$ cat src/rtl/l2_ifetch_pkg.sv
// Shared types and widths for the L2 instruction-fetch responder.
// The optional line buffer is enabled with the L2_IFETCH_LINEBUF_EN macro.
package l2_ifetch_pkg;

    localparam int TAG_W      = 18;
    localparam int IDX_W      = 8;
    localparam int OFF_W      = 6;
    localparam int ADDR_W     = 32;
    localparam int LADDR_W    = TAG_W + IDX_W;
    localparam int LINE_W_DEF = 512;
    localparam int BEAT_W_DEF = 64;

    typedef enum logic [2:0] {
        ST_IDLE,
        ST_MEM_REQ,
        ST_MEM_FILL,
        ST_RESP,
        ST_GAP
    } state_t;

    // Line-aligned byte address from a {tag, index} line address.
    function automatic logic [ADDR_W-1:0] line_byte_addr(input logic [LADDR_W-1:0] line_addr);
        return {line_addr, {OFF_W{1'b0}}};
    endfunction

endpackage

$ cat src/rtl/l2_ifetch_line_buf.sv
// Line register with per-beat write port, plus the one-entry buffer tag/valid
// and hit compare that exist only when L2_IFETCH_LINEBUF_EN is defined.
module l2_ifetch_line_buf
    import l2_ifetch_pkg::*;
#(
    parameter int LINE_W = LINE_W_DEF,
    parameter int BEAT_W = BEAT_W_DEF,
    parameter int CNT_W  = 3
)
(
    input  logic               clk,
    input  logic               nrst,
    input  logic               i_flush,
    input  logic [LADDR_W-1:0] i_lookup_addr,
    output logic               o_hit,
    input  logic               i_fill_start,
    input  logic               i_beat_we,
    input  logic [CNT_W-1:0]   i_beat_idx,
    input  logic [BEAT_W-1:0]  i_beat_data,
    input  logic               i_fill_last,
    input  logic [LADDR_W-1:0] i_fill_addr,
    output logic [LINE_W-1:0]  o_line
);

    localparam int NBEATS = LINE_W / BEAT_W;

    logic [LINE_W-1:0] r_line;
    logic [NBEATS-1:0] w_beat_sel;

    generate
        for (genvar gi = 0; gi < NBEATS; gi++) begin : g_beat_sel
            assign w_beat_sel[gi] = i_beat_we && (i_beat_idx == CNT_W'(gi));
        end
    endgenerate

    always_ff @(posedge clk or negedge nrst) begin
        if (!nrst) begin
            r_line <= '0;
        end else begin
            for (int i = 0; i < NBEATS; i++) begin
                if (w_beat_sel[i]) begin
                    r_line[i*BEAT_W +: BEAT_W] <= i_beat_data;
                end
            end
        end
    end

    assign o_line = r_line;

`ifdef L2_IFETCH_LINEBUF_EN
    logic               r_valid;
    logic               r_flushed;
    logic [LADDR_W-1:0] r_addr;

    // r_flushed remembers a flush seen since the fill started, so the
    // refilled line is returned but never marked reusable.
    always_ff @(posedge clk or negedge nrst) begin
        if (!nrst) begin
            r_valid   <= 1'b0;
            r_flushed <= 1'b0;
            r_addr    <= '0;
        end else begin
            if (i_fill_start) begin
                r_flushed <= 1'b0;
            end else if (i_flush) begin
                r_flushed <= 1'b1;
            end
            if (i_flush) begin
                r_valid <= 1'b0;
            end else if (i_fill_last && !r_flushed) begin
                r_valid <= 1'b1;
            end
            if (i_fill_last) begin
                r_addr <= i_fill_addr;
            end
        end
    end

    assign o_hit = r_valid && !i_flush && (r_addr == i_lookup_addr);
`else
    logic w_unused;
    assign w_unused = ^{i_flush, i_lookup_addr, i_fill_start, i_fill_last, i_fill_addr};
    assign o_hit    = 1'b0;
`endif

endmodule

$ cat src/rtl/l2_ifetch_responder.sv
// L2-side refill responder: fetches a line over a narrow beat bus and returns it
// with a one-cycle ready pulse. Line-buffer hit path built with L2_IFETCH_LINEBUF_EN.
module l2_ifetch_responder
    import l2_ifetch_pkg::*;
#(
    parameter int LINE_W = LINE_W_DEF,
    parameter int BEAT_W = BEAT_W_DEF
)
(
    input  logic               clk,
    input  logic               nrst,
    input  logic               read_L1_L2,
    input  logic [TAG_W-1:0]   tag_L1_L2,
    input  logic [IDX_W-1:0]   index_L1_L2,
    input  logic               flush,
    output logic               ready_L2_L1,
    output logic [LINE_W-1:0]  read_data_L2_L1,
    output logic               mem_req,
    output logic [ADDR_W-1:0]  mem_addr,
    input  logic               mem_gnt,
    input  logic               mem_rvalid,
    input  logic [BEAT_W-1:0]  mem_rdata
);

    localparam int NBEATS = LINE_W / BEAT_W;
    localparam int CNT_W  = (NBEATS > 1) ? $clog2(NBEATS) : 1;

    state_t             r_state;
    state_t             w_state_next;
    logic [LADDR_W-1:0] r_req_addr;
    logic [CNT_W-1:0]   r_beat_cnt;
    logic               w_lookup;
    logic               w_hit;
    logic               w_fill_start;
    logic               w_fill_we;
    logic               w_fill_last;
    logic               w_gnt_taken;

    assign w_lookup     = (r_state == ST_IDLE) && read_L1_L2;
    assign w_fill_start = w_lookup && !w_hit;
    assign w_gnt_taken  = (r_state == ST_MEM_REQ) && mem_gnt;
    assign w_fill_we    = (r_state == ST_MEM_FILL) && mem_rvalid;
    assign w_fill_last  = w_fill_we && (r_beat_cnt == CNT_W'(NBEATS - 1));

    always_comb begin
        w_state_next = r_state;
        case (r_state)
            ST_IDLE:     if (read_L1_L2) w_state_next = w_hit ? ST_RESP : ST_MEM_REQ;
            ST_MEM_REQ:  if (mem_gnt)    w_state_next = ST_MEM_FILL;
            ST_MEM_FILL: if (w_fill_last) w_state_next = ST_RESP;
            ST_RESP:     w_state_next = ST_GAP;
            ST_GAP:      w_state_next = ST_IDLE;
            default:     w_state_next = ST_IDLE;
        endcase
    end

    always_ff @(posedge clk or negedge nrst) begin
        if (!nrst) begin
            r_state    <= ST_IDLE;
            r_req_addr <= '0;
            r_beat_cnt <= '0;
        end else begin
            r_state <= w_state_next;
            if (w_lookup) begin
                r_req_addr <= {tag_L1_L2, index_L1_L2};
            end
            if (w_gnt_taken) begin
                r_beat_cnt <= '0;
            end else if (w_fill_we) begin
                r_beat_cnt <= r_beat_cnt + 1'b1;
            end
        end
    end

    l2_ifetch_line_buf #(
        .LINE_W (LINE_W),
        .BEAT_W (BEAT_W),
        .CNT_W  (CNT_W)
    ) u_line_buf (
        .clk           (clk),
        .nrst          (nrst),
        .i_flush       (flush),
        .i_lookup_addr ({tag_L1_L2, index_L1_L2}),
        .o_hit         (w_hit),
        .i_fill_start  (w_fill_start),
        .i_beat_we     (w_fill_we),
        .i_beat_idx    (r_beat_cnt),
        .i_beat_data   (mem_rdata),
        .i_fill_last   (w_fill_last),
        .i_fill_addr   (r_req_addr),
        .o_line        (read_data_L2_L1)
    );

    assign ready_L2_L1 = (r_state == ST_RESP);
    assign mem_req     = (r_state == ST_MEM_REQ);
    assign mem_addr    = line_byte_addr(r_req_addr);

endmodule

$ cat config.mk
export PLATFORM = asap7
export DESIGN_NAME = l2_ifetch_responder
export DESIGN_NICKNAME = d
export VERILOG_FILES = /design/src/rtl/l2_ifetch_pkg.sv /design/src/rtl/l2_ifetch_line_buf.sv /design/src/rtl/l2_ifetch_responder.sv
export SDC_FILE = /design/constraint.sdc
export NUM_CORES = 1
export LEC_CHECK = 0
export ABC_CLOCK_PERIOD_IN_PS = 300
export BUFFER_PORTS_ARGS = -buffer_cell BUFx3_ASAP7_75t_R
export CORE_AREA = 1 1 27.5 27.7
export CORNER = BC
export DETAILED_ROUTE_END_ITERATION = 6
export DIE_AREA = 0 0 28.5 28.7
export GPL_ROUTABILITY_DRIVEN = 0
export PLACE_DENSITY_LB_ADDON = 0.1
export SYNTH_ARGS = -nofsm -noshare
export SYNTH_HDL_FRONTEND = slang
export SYNTH_SLANG_ARGS = --single-unit
export TNS_END_PERCENT = 50
$ cat constraint.sdc
# times in ps, capacitances in fF
create_clock -name clk -period 300 [get_ports clk]
set_input_delay 90 -clock clk [delete_from_list [all_inputs] [get_ports clk]]
set_output_delay 90 -clock clk [all_outputs]
set_load 1 [all_outputs]
==> flow_summary.ini, run 1 <==
[floorplan]
fp.coreArea_sq_um = 700
die_y_microns = 28.7
die_x_microns = 28.5
fp-row-count = 98
fp.dieArea_sq_um = 818
pin_count = 642
starting_utilization_of_the_core_area_pct = 49.5

[placed_design]
i_o_buffers = 634
hpwl_microns = 6790
placement_cell_area_sq_um = 429
placed_cells_incl_taps = 3692

[power]
p_per_area_mw_per_mm2 = 20800
static-leakage-power_nw = 263
ir_worst_vdd_mv = 8.27

[layout]
layout-drive-gt1-share_pct = 32.9
nFillCells = 3737
nets = 3576
final_common_cell = BUFx3_ASAP7_75t_R
signed_area_change_from_the_synthesized_netlist_to_the_final_layout_pct = 27.3
layout_common_cells = BUFx3_ASAP7_75t_R (668), DFFASRHQNx1_ASAP7_75t_R (544), TIEHIx1_ASAP7_75t_R (544), INVx1_ASAP7_75t_R (543), OA21x2_ASAP7_75t_R (384)
utilization_pct = 63.1
design_area_sq_um = 442
antennaDiodeCount = 0
stdcell_count = 3747

[sta]
setup_viol = 0
max_slew_margin_pct = 30.5
maxClockFrequency_ghz = 3.46
final.setup_skew_ps = 10.5
number_of_pins_with_negative_max_slew_slack_in_the_final_report = 0
finalWorstPathRequiredPeriod_ps = 289
totalNegativeSetupSlack_ps = 0
hold_viol_final = 0
tightestPinTransition_ps = 222
timing.final.crit_share_pct = 96.3
rsz_0062_raised_after_global_routing = false

[clock_tree]
clkTransAtPathRegs_ps = 17
numClockSinks = 544
clkLatencyLatePin_ps = 79
root_buffer_master = BUFx8_ASAP7_75t_R
h-tree-depth = 1
cts_tree = done
clockBufferDepth = 3
number_of_buffers_created_by_cts = 28

[setup_path]
startpoint_type = flip-flop
cp_top_family = simple AND/OR/NAND/NOR gates
arrival_ps = 358
worstPathCellList = NAND2x1 > OR4x2 > BUFx24 > OA21x2 > AO21x1
cp-end-kind = flip-flop
critPathBufInv = 1
critical_path_required_ps = 369
crit_path_max_fanout = 92
slowest_delay_ps = 54
criticalPathCategory = reg2reg
cp_slowest_cell = DFFASRHQNx1_ASAP7_75t_R

[routing]
drt_pass1_iterations = 5
routed_via_density = 6.94
final_antenna_net_count = 0
drtIter0Drc = 596
wl_m3_microns = 4450
maxUsedRoutingLayer = M6
wl_per_cell_microns = 2.54
route.m4.wl_microns = 1470
m2_length_microns = 3160
route.vias.total = 26000
routed_wl_microns = 9510
detail_route.drc_violations = 0

[grt]
grt-ovfl-total = 0
groute.usage.overall_pct = 13.5
vias_in_the_first_global_route = 23100
grt_start_max_net_pins = 93
global_route_wire_length_before_repair_microns = 14100

[synthesis]
synth_comb_area_leader = compound AO/OA/AOI/OAI gates
seq_area_frac_synth_pct = 59.5
synth_xor_area_share_pct = 0
post_synth.cell_area_avg_sq_um = 0.147
yosys_warnings = 1
synth_top_cells_by_area = DFFASRHQNx1_ASAP7_75t_R (59%), OA21x2_ASAP7_75t_R (11%), INVx1_ASAP7_75t_R (6.9%), NAND2x1_ASAP7_75t_R (6.7%), AO21x1_ASAP7_75t_R (5.6%)
ys_types = 24
synth_top_area_share_pct = 59.5
synth_adder_area_share_pct = 0
post_synth_and_or_nand_nor_area_fraction_pct = 12.7
synth.cell_area_sq_um = 347
synth-compound-area-share_pct = 17.0
synth_area_leader_cell = DFFASRHQNx1_ASAP7_75t_R
cell_count_after_synthesis = 2355
flip_flop_and_latch_count_after_synthesis = 544

[worst_hold_path]
hp-class = in2async

[flow_run]
drv.max_cap_violation_count = 0

[run_status]
status = finished clean
[through the flow]
step	worst slack, ps	hold WS (ps)	power [mW]
floorplan	70.0	46.6	5.70
global placement	31.6	48.0	7.17
detailed placement	27.0	47.8	7.21
CTS	1.99	15.1	9.20
global route	0.447	15.7	9.45
finish	11.2	18.0	9.20
[worst reg2reg max path, delay by kind of cell (launching register included)]
family                 cells  stage delay (ps)
flip-flops                 1               54
buffers and inverters      1               29
AND/OR/NAND/NOR            2               67
AO/OA/AOI/OAI              2              130
[metal layers]
layer,vias to the layer above,track usage [%]
M1,8913,-
M2,14400,31.4
M3,2253,26.5
M4,428,5.79
M5,10,3.40
M6,0,0
M7,-,0
[area by class of cell]
cell class / count / area (sq um) / area share, %
Tie cell: 550 / 24.1 / 5.45
Clock inverter: 5 / 0.423 / 0.0957
Tap cell: 246 / 7.17 / 1.62
Timing Repair Buffer: 700 / 64.6 / 14.6
Sequential cell: 544 / 206 / 46.7
Multi-Input combinational cell: 1111 / 104 / 23.5
Clock buffer: 46 / 11.5 / 2.60
Inverter: 545 / 23.9 / 5.40
[final timing paths]
path | startpoint | endpoint | slack [ps] | cells past startpoint
max | r_state[0]$_DFFE_PN0P_ | u_line_buf.o_line[351]$_DFFE_PN0P_ | 11 | 5
max reg2reg | r_state[0]$_DFFE_PN0P_ | u_line_buf.o_line[351]$_DFFE_PN0P_ | 11 | 5
min in group clk | tag_L1_L2[12] | r_req_addr[20]$_DFFE_PN0P_ | 22 | 2
max in group asynchronous | nrst | u_line_buf.o_line[312]$_DFFE_PN0P_ | 157 | 2
min | nrst | u_line_buf.o_line[207]$_DFFE_PN0P_ | 18 | 1
min reg2reg | u_line_buf.o_line[459]$_DFFE_PN0P_ | u_line_buf.o_line[459]$_DFFE_PN0P_ | 48 | 2
[sequential cells by signal (all words and copies together) (netlist names)]
signal / flops
r_req_addr: 26
r_beat_cnt: 3
u_line_buf.o_line: 512
r_state: 3
[kinds of logic (layout without fill, tap and decap cells)]
logic type             count (synthesis)  after routing
DFF                                  544            544
buffers and inverters                698           1296
AOI/OAI and AO/OA                    610            610
and+or+nand+nor                      501            501
other                                  2            550
[repair_timing]
item / CTS / global route
hold buffers: 0 / 0
setup buffers: 0 / 4
setup endpoints to repair: 0 / 16
gates resized for setup: 0 / 2
endpoints found under the hold margin: 0 / 0
[report_power, final]
part           internal, mW  switching [mW]
sequential             3.35           0.413
combinational          1.81            1.59
clock                  1.07           0.955
[cells in the mapped netlist]
cell / instances
NOR2x1_ASAP7_75t_R: 28
NAND2x1_ASAP7_75t_R: 265
TIEHIx1_ASAP7_75t_R: 1
AND4x1_ASAP7_75t_R: 3
OR3x1_ASAP7_75t_R: 64
BUFx2_ASAP7_75t_R: 98
BUFx12f_ASAP7_75t_R: 5
AND2x2_ASAP7_75t_R: 2
OR4x1_ASAP7_75t_R: 1
OAI21x1_ASAP7_75t_R: 4
INVx1_ASAP7_75t_R: 544
BUFx3_ASAP7_75t_R: 37
AND5x1_ASAP7_75t_R: 1
AOI21x1_ASAP7_75t_R: 1
OR2x2_ASAP7_75t_R: 1
INVx2_ASAP7_75t_R: 1
BUFx4f_ASAP7_75t_R: 3
DFFASRHQNx1_ASAP7_75t_R: 544
TIELOx1_ASAP7_75t_R: 1
OR5x1_ASAP7_75t_R: 4
OA21x2_ASAP7_75t_R: 384
BUFx6f_ASAP7_75t_R: 10
AND3x1_ASAP7_75t_R: 132
AO21x1_ASAP7_75t_R: 221
Note: power is estimated with default switching activity, not from simulation.
==> inputs of run 2 (changes only) <==
Settings changed: CELL_PAD_IN_SITES_DETAIL_PLACEMENT set to 1, CELL_PAD_IN_SITES_GLOBAL_PLACEMENT set to 1, CORE_AREA 1 1 27.5 27.7 to 1 1 28.3 28.5, DIE_AREA 0 0 28.5 28.7 to 0 0 29.3 29.5.
==> flow_summary.ini, run 2 (same netlist as run 1, synthesis figures left out) <==
[run_status]
status = finished clean

[clock_tree]
h-tree-depth = 1
cts-hold-fix-buffers = 0
clkLatencyLatePin_ps = 78
numClockSinks = 544
cts_tree = done
root_buffer_master = BUFx8_ASAP7_75t_R
number_of_buffers_created_by_cts = 29
clockBufferDepth = 3
clkTransAtPathRegs_ps = 18

[floorplan]
die_y_microns = 29.5
pin_count = 642
die_x_microns = 29.3
fp.dieArea_sq_um = 864
fp.coreArea_sq_um = 744
fp-row-count = 101
starting_utilization_of_the_core_area_pct = 46.6

[layout]
seqCellArea_sq_um = 206
final_common_cell = BUFx3_ASAP7_75t_R
layout_common_cells = BUFx3_ASAP7_75t_R (673), DFFASRHQNx1_ASAP7_75t_R (544), TIEHIx1_ASAP7_75t_R (544), INVx1_ASAP7_75t_R (543), OA21x2_ASAP7_75t_R (384)
nFillCells = 5548
layout-drive-gt1-share_pct = 33.0
max_reg_flops = 512
design_area_sq_um = 442
area_used_by_multi_input_combinational_logic_sq_um = 104
signed_area_change_from_the_synthesized_netlist_to_the_final_layout_pct = 27.4
nets = 3584
antennaDiodeCount = 0

[routing]
drt_pass1_iterations = 4
drtIter0Drc = 553
detail_route.drc_violations = 0
wl_per_cell_microns = 2.70
route.vias.total = 26100
routed_via_density = 6.95
routed_wl_microns = 10200
final_antenna_net_count = 0

[grt]
grt-ovfl-total = 0
m3_usage_pct = 28.7
groute.usage.overall_pct = 13.8
grt.m4_usage_pct = 6.19
vias_in_the_first_global_route = 24600
grt.busiest_layer = M2
grt_start_max_net_pins = 74
m2_usage_pct = 29.9
global_route_wire_length_before_repair_microns = 15000

[sta]
totalNegativeSetupSlack_ps = 0
setup_viol = 0
hold_viol_final = 0
number_of_pins_with_negative_max_slew_slack_in_the_final_report = 0
tightestPinTransition_ps = 195
finalWorstPathRequiredPeriod_ps = 292
final.setup_skew_ps = 9.04
timing.final.crit_share_pct = 97.4
rsz_0062_raised_after_global_routing = false
maxClockFrequency_ghz = 3.42
max_slew_margin_pct = 39.0

[power]
static-leakage-power_nw = 262
ir_worst_vdd_mv = 10.5
p_per_area_mw_per_mm2 = 20900

[setup_path]
cp_top_family = flip-flops
critPathBufInv = 1
cp-end-kind = primary output
critical_path_required_ps = 210
crit_path_max_fanout = 9
worstPathCellList = AND3x1 > BUFx3
criticalPathCategory = reg2out
slowest_delay_ps = 66
cp_slowest_cell = DFFASRHQNx1_ASAP7_75t_R
startpoint_type = flip-flop
arrival_ps = 202

[placed_design]
i_o_buffers = 634
hpwl_microns = 7470
placement_cell_area_sq_um = 430

[flow_run]
drv.max_cap_violation_count = 0

[worst_hold_path]
hp-class = in2async
==> run 2: path summary, 6_finish.rpt <==
path / from / to / slack (ps) / depth (start not counted)
worst max-delay path: r_state[2]$_DFFE_PN0P_ / mem_req / 8 / 2
worst min-delay path: nrst / u_line_buf.o_line[210]$_DFFE_PN0P_ / 14 / 1
worst max register to register: r_beat_cnt[0]$_DFFE_PN0P_ / u_line_buf.o_line[451]$_DFFE_PN0P_ / 48 / 5
worst min register to register: r_state[0]$_DFFE_PN0P_ / r_state[2]$_DFFE_PN0P_ / 48 / 2
max in group asynchronous: nrst / u_line_buf.o_line[119]$_DFFE_PN0P_ / 140 / 2
min in group clk: tag_L1_L2[12] / r_req_addr[20]$_DFFE_PN0P_ / 22 / 2
==> run 2: layout make-up <==
class                      instances  area share, %
clock buffer                      43           2.51
clock inverter                     8          0.198
inverter                         545           5.40
multi-input combinational       1111           23.5
sequential                       544           46.7
tap                              253           1.67
tie                              550           5.45
timing repair buffer             707           14.6
==> run 2: repair_timing <==
action	in CTS	in global routing
setup buffers	0	1
endpoints found under the setup margin	0	2
gates resized for setup	0	1
==> run 2: metrics by stage <==
step | instances | hold slack (ps) | total power [mW] | worst slack (ps) | utilization [%]
2_1_floorplan | 2903 | 46.6 | 5.70 | 70.0 | -
3_3_place_gp | 3709 | 48.0 | 7.21 | 31.9 | 57.8
3_5_place_dp | 3709 | 47.9 | 7.27 | 29.0 | 57.8
4_1_cts | 3760 | 8.40 | 9.27 | 2.55 | 59.4
5_1_grt | 3761 | 8.23 | 9.51 | 0.692 | 59.4
6_report | 3761 | 13.5 | 9.23 | 7.89 | 59.4
==> run 2: where the power goes <==
part | switching, mW | leakage (nW) | internal [mW]
combinational | 1.62 | 188 | 1.82
sequential | 0.416 | 63.1 | 3.35
clock | 0.965 | 11.4 | 1.05
total | 3.01 | 262 | 6.23
==> run 2: routing by layer <==
metal | vias to the layer above | wire length, microns
M1 | 8928 | -
M2 | 14900 | 3320
M3 | 1931 | 4980
M4 | 416 | 1430
M5 | 2 | 434
M6 | 0 | 0
M7 | - | 0
==> inputs of run 3 (changes only) <==
Settings changed: ABC_CLOCK_PERIOD_IN_PS 300 to 360, CTS_CLUSTER_DIAMETER set to 40.
Clock period 300 ps to 360 ps, I/O delays scaled along.
==> flow_summary.ini, run 3 (same netlist as run 1, synthesis figures left out) <==
[power]
ir_worst_vdd_mv = 8.53
static-leakage-power_nw = 256
p_per_area_mw_per_mm2 = 17500
total_power_mw = 7.70

[routing]
m2_length_microns = 3410
maxUsedRoutingLayer = M6
routed_via_density = 7.02
routed_wl_microns = 10200
wl_m3_microns = 5030
drt_pass1_iterations = 4
drtIter0Drc = 458
final_antenna_net_count = 0
detail_route.drc_violations = 0
route.vias.total = 26200
wl_per_cell_microns = 2.73
route.m4.wl_microns = 1350

[floorplan]
starting_utilization_of_the_core_area_pct = 46.6
fp.dieArea_sq_um = 864
die_y_microns = 29.5
die_x_microns = 29.3
fp.coreArea_sq_um = 744
pin_count = 642
fp-row-count = 101

[setup_path]
cp-end-kind = primary output
cp_slowest_cell = DFFASRHQNx1_ASAP7_75t_R
critPathBufInv = 2
arrival_ps = 209
timing.reg2reg.setup_slack_ps = 74
reg2regPathDepth = 5
r2r-start = r_beat_cnt[1]$_DFFE_PN0P_
startpoint_type = flip-flop
criticalPathCategory = reg2out
critical_path.reg2reg.endpoint = u_line_buf.o_line[503]$_DFFE_PN0P_
critical_path_required_ps = 252
worstPathCellList = INVx1 > AND3x1 > BUFx3
cp_top_family = flip-flops
crit_path_max_fanout = 6
slowest_delay_ps = 58

[clock_tree]
clkLatencyLatePin_ps = 79
clockBufferDepth = 3
numClockSinks = 544
number_of_buffers_created_by_cts = 28
h-tree-depth = 1
clkTransAtPathRegs_ps = 16
root_buffer_master = BUFx8_ASAP7_75t_R
cts_tree = done
cts-hold-fix-buffers = 0
post-cts-setup-buffer-count = 0
cts_resized = 0

[sta]
hold_viol_final = 0
final.setup_skew_ps = 11.0
maxClockFrequency_ghz = 3.15
rsz_0062_raised_after_global_routing = false
hold_ws_ps = 29.9
finalWorstPathRequiredPeriod_ps = 317
totalNegativeSetupSlack_ps = 0
setup_viol = 0
max_slew_margin_pct = -1.33
number_of_pins_with_negative_max_slew_slack_in_the_final_report = 11
tightestPinTransition_ps = 324
timing.final.crit_share_pct = 88.2

[placed_design]
i_o_buffers = 634
hpwl_microns = 7350

[layout]
seqCellArea_sq_um = 206
layout-drive-gt1-share_pct = 32.6
layout_common_cells = BUFx3_ASAP7_75t_R (662), INVx1_ASAP7_75t_R (544), DFFASRHQNx1_ASAP7_75t_R (544), TIEHIx1_ASAP7_75t_R (544), OA21x2_ASAP7_75t_R (384)
nFillCells = 5416
antennaDiodeCount = 0
nets = 3562
signed_area_change_from_the_synthesized_netlist_to_the_final_layout_pct = 26.5
area_used_by_multi_input_combinational_logic_sq_um = 104
max_reg_flops = 512
final_common_cell = BUFx3_ASAP7_75t_R

[grt]
grt_start_max_net_pins = 103
vias_in_the_first_global_route = 24600
grt-ovfl-total = 0
groute.usage.overall_pct = 13.7
global_route_wire_length_before_repair_microns = 14900

[run_status]
violations = max-slew violations
status = finished with violations

[worst_hold_path]
hp-class = in2async

[flow_run]
drv.max_cap_violation_count = 0
==> run 3: changes by cell type in the layout (fill, tap and decap cells not counted), moves of 2 or more <==
cell,change
INVx3_ASAP7_75t_R,-2
BUFx24_ASAP7_75t_R,-2
BUFx3_ASAP7_75t_R,-11
BUFx2_ASAP7_75t_R,-2
BUFx12_ASAP7_75t_R,+2
INVx4_ASAP7_75t_R,+2
BUFx6f_ASAP7_75t_R,-8
==> run 3: final cells by class <==
| class | count | share of cell area [%] |
|---|---|---|
| sequential | 544 | 47.0 |
| multi-input combinational | 1111 | 23.6 |
| timing repair buffer | 686 | 14.0 |
| tie | 550 | 5.48 |
| inverter | 545 | 5.44 |
| clock buffer | 42 | 2.56 |
| tap | 253 | 1.68 |
| clock inverter | 8 | 0.156 |
==> run 3: layer usage <==
layer	GRT usage [%]	vias up
M7	0	-
M4	5.00	424
M1	-	8884
M2	30.6	14900
M3	28.8	1988
M5	2.73	6
M6	0.113	0
==> run 3: worst max path at each step <==
stage                                      start                                 end  cells after the start
after floorplan                       mem_rvalid  u_line_buf.o_line[299]$_DFFE_PN0P_                      6
after global placement                mem_rvalid   u_line_buf.o_line[27]$_DFFE_PN0P_                      6
after detailed placement              mem_rvalid   u_line_buf.o_line[30]$_DFFE_PN0P_                      6
after CTS                 r_state[0]$_DFFE_PN0P_                             mem_req                      3
after global routing      r_state[0]$_DFFE_PN0P_                             mem_req                      3
final                     r_state[0]$_DFFE_PN0P_                             mem_req                      3
==> run 3: power by group <==
part           leakage [nW]  internal (mW)  switching [mW]  total [mW]
clock                  11.6          0.895           0.804        1.70
sequential             63.1           2.79           0.349        3.14
combinational           182           1.50            1.36        2.86
==> run 3: metrics by stage <==
stage / utilization, % / worst slack, ps / instances / area, sq um
floorplan: - / 112 / 2903 / 371
detailed placement: 57.4 / 60.3 / 3689 / 427
global placement: 57.4 / 62.1 / 3689 / 427
CTS: 59.0 / 40.0 / 3739 / 439
global route: 59.0 / 37.5 / 3739 / 439
finish: 59.0 / 42.6 / 3739 / 439
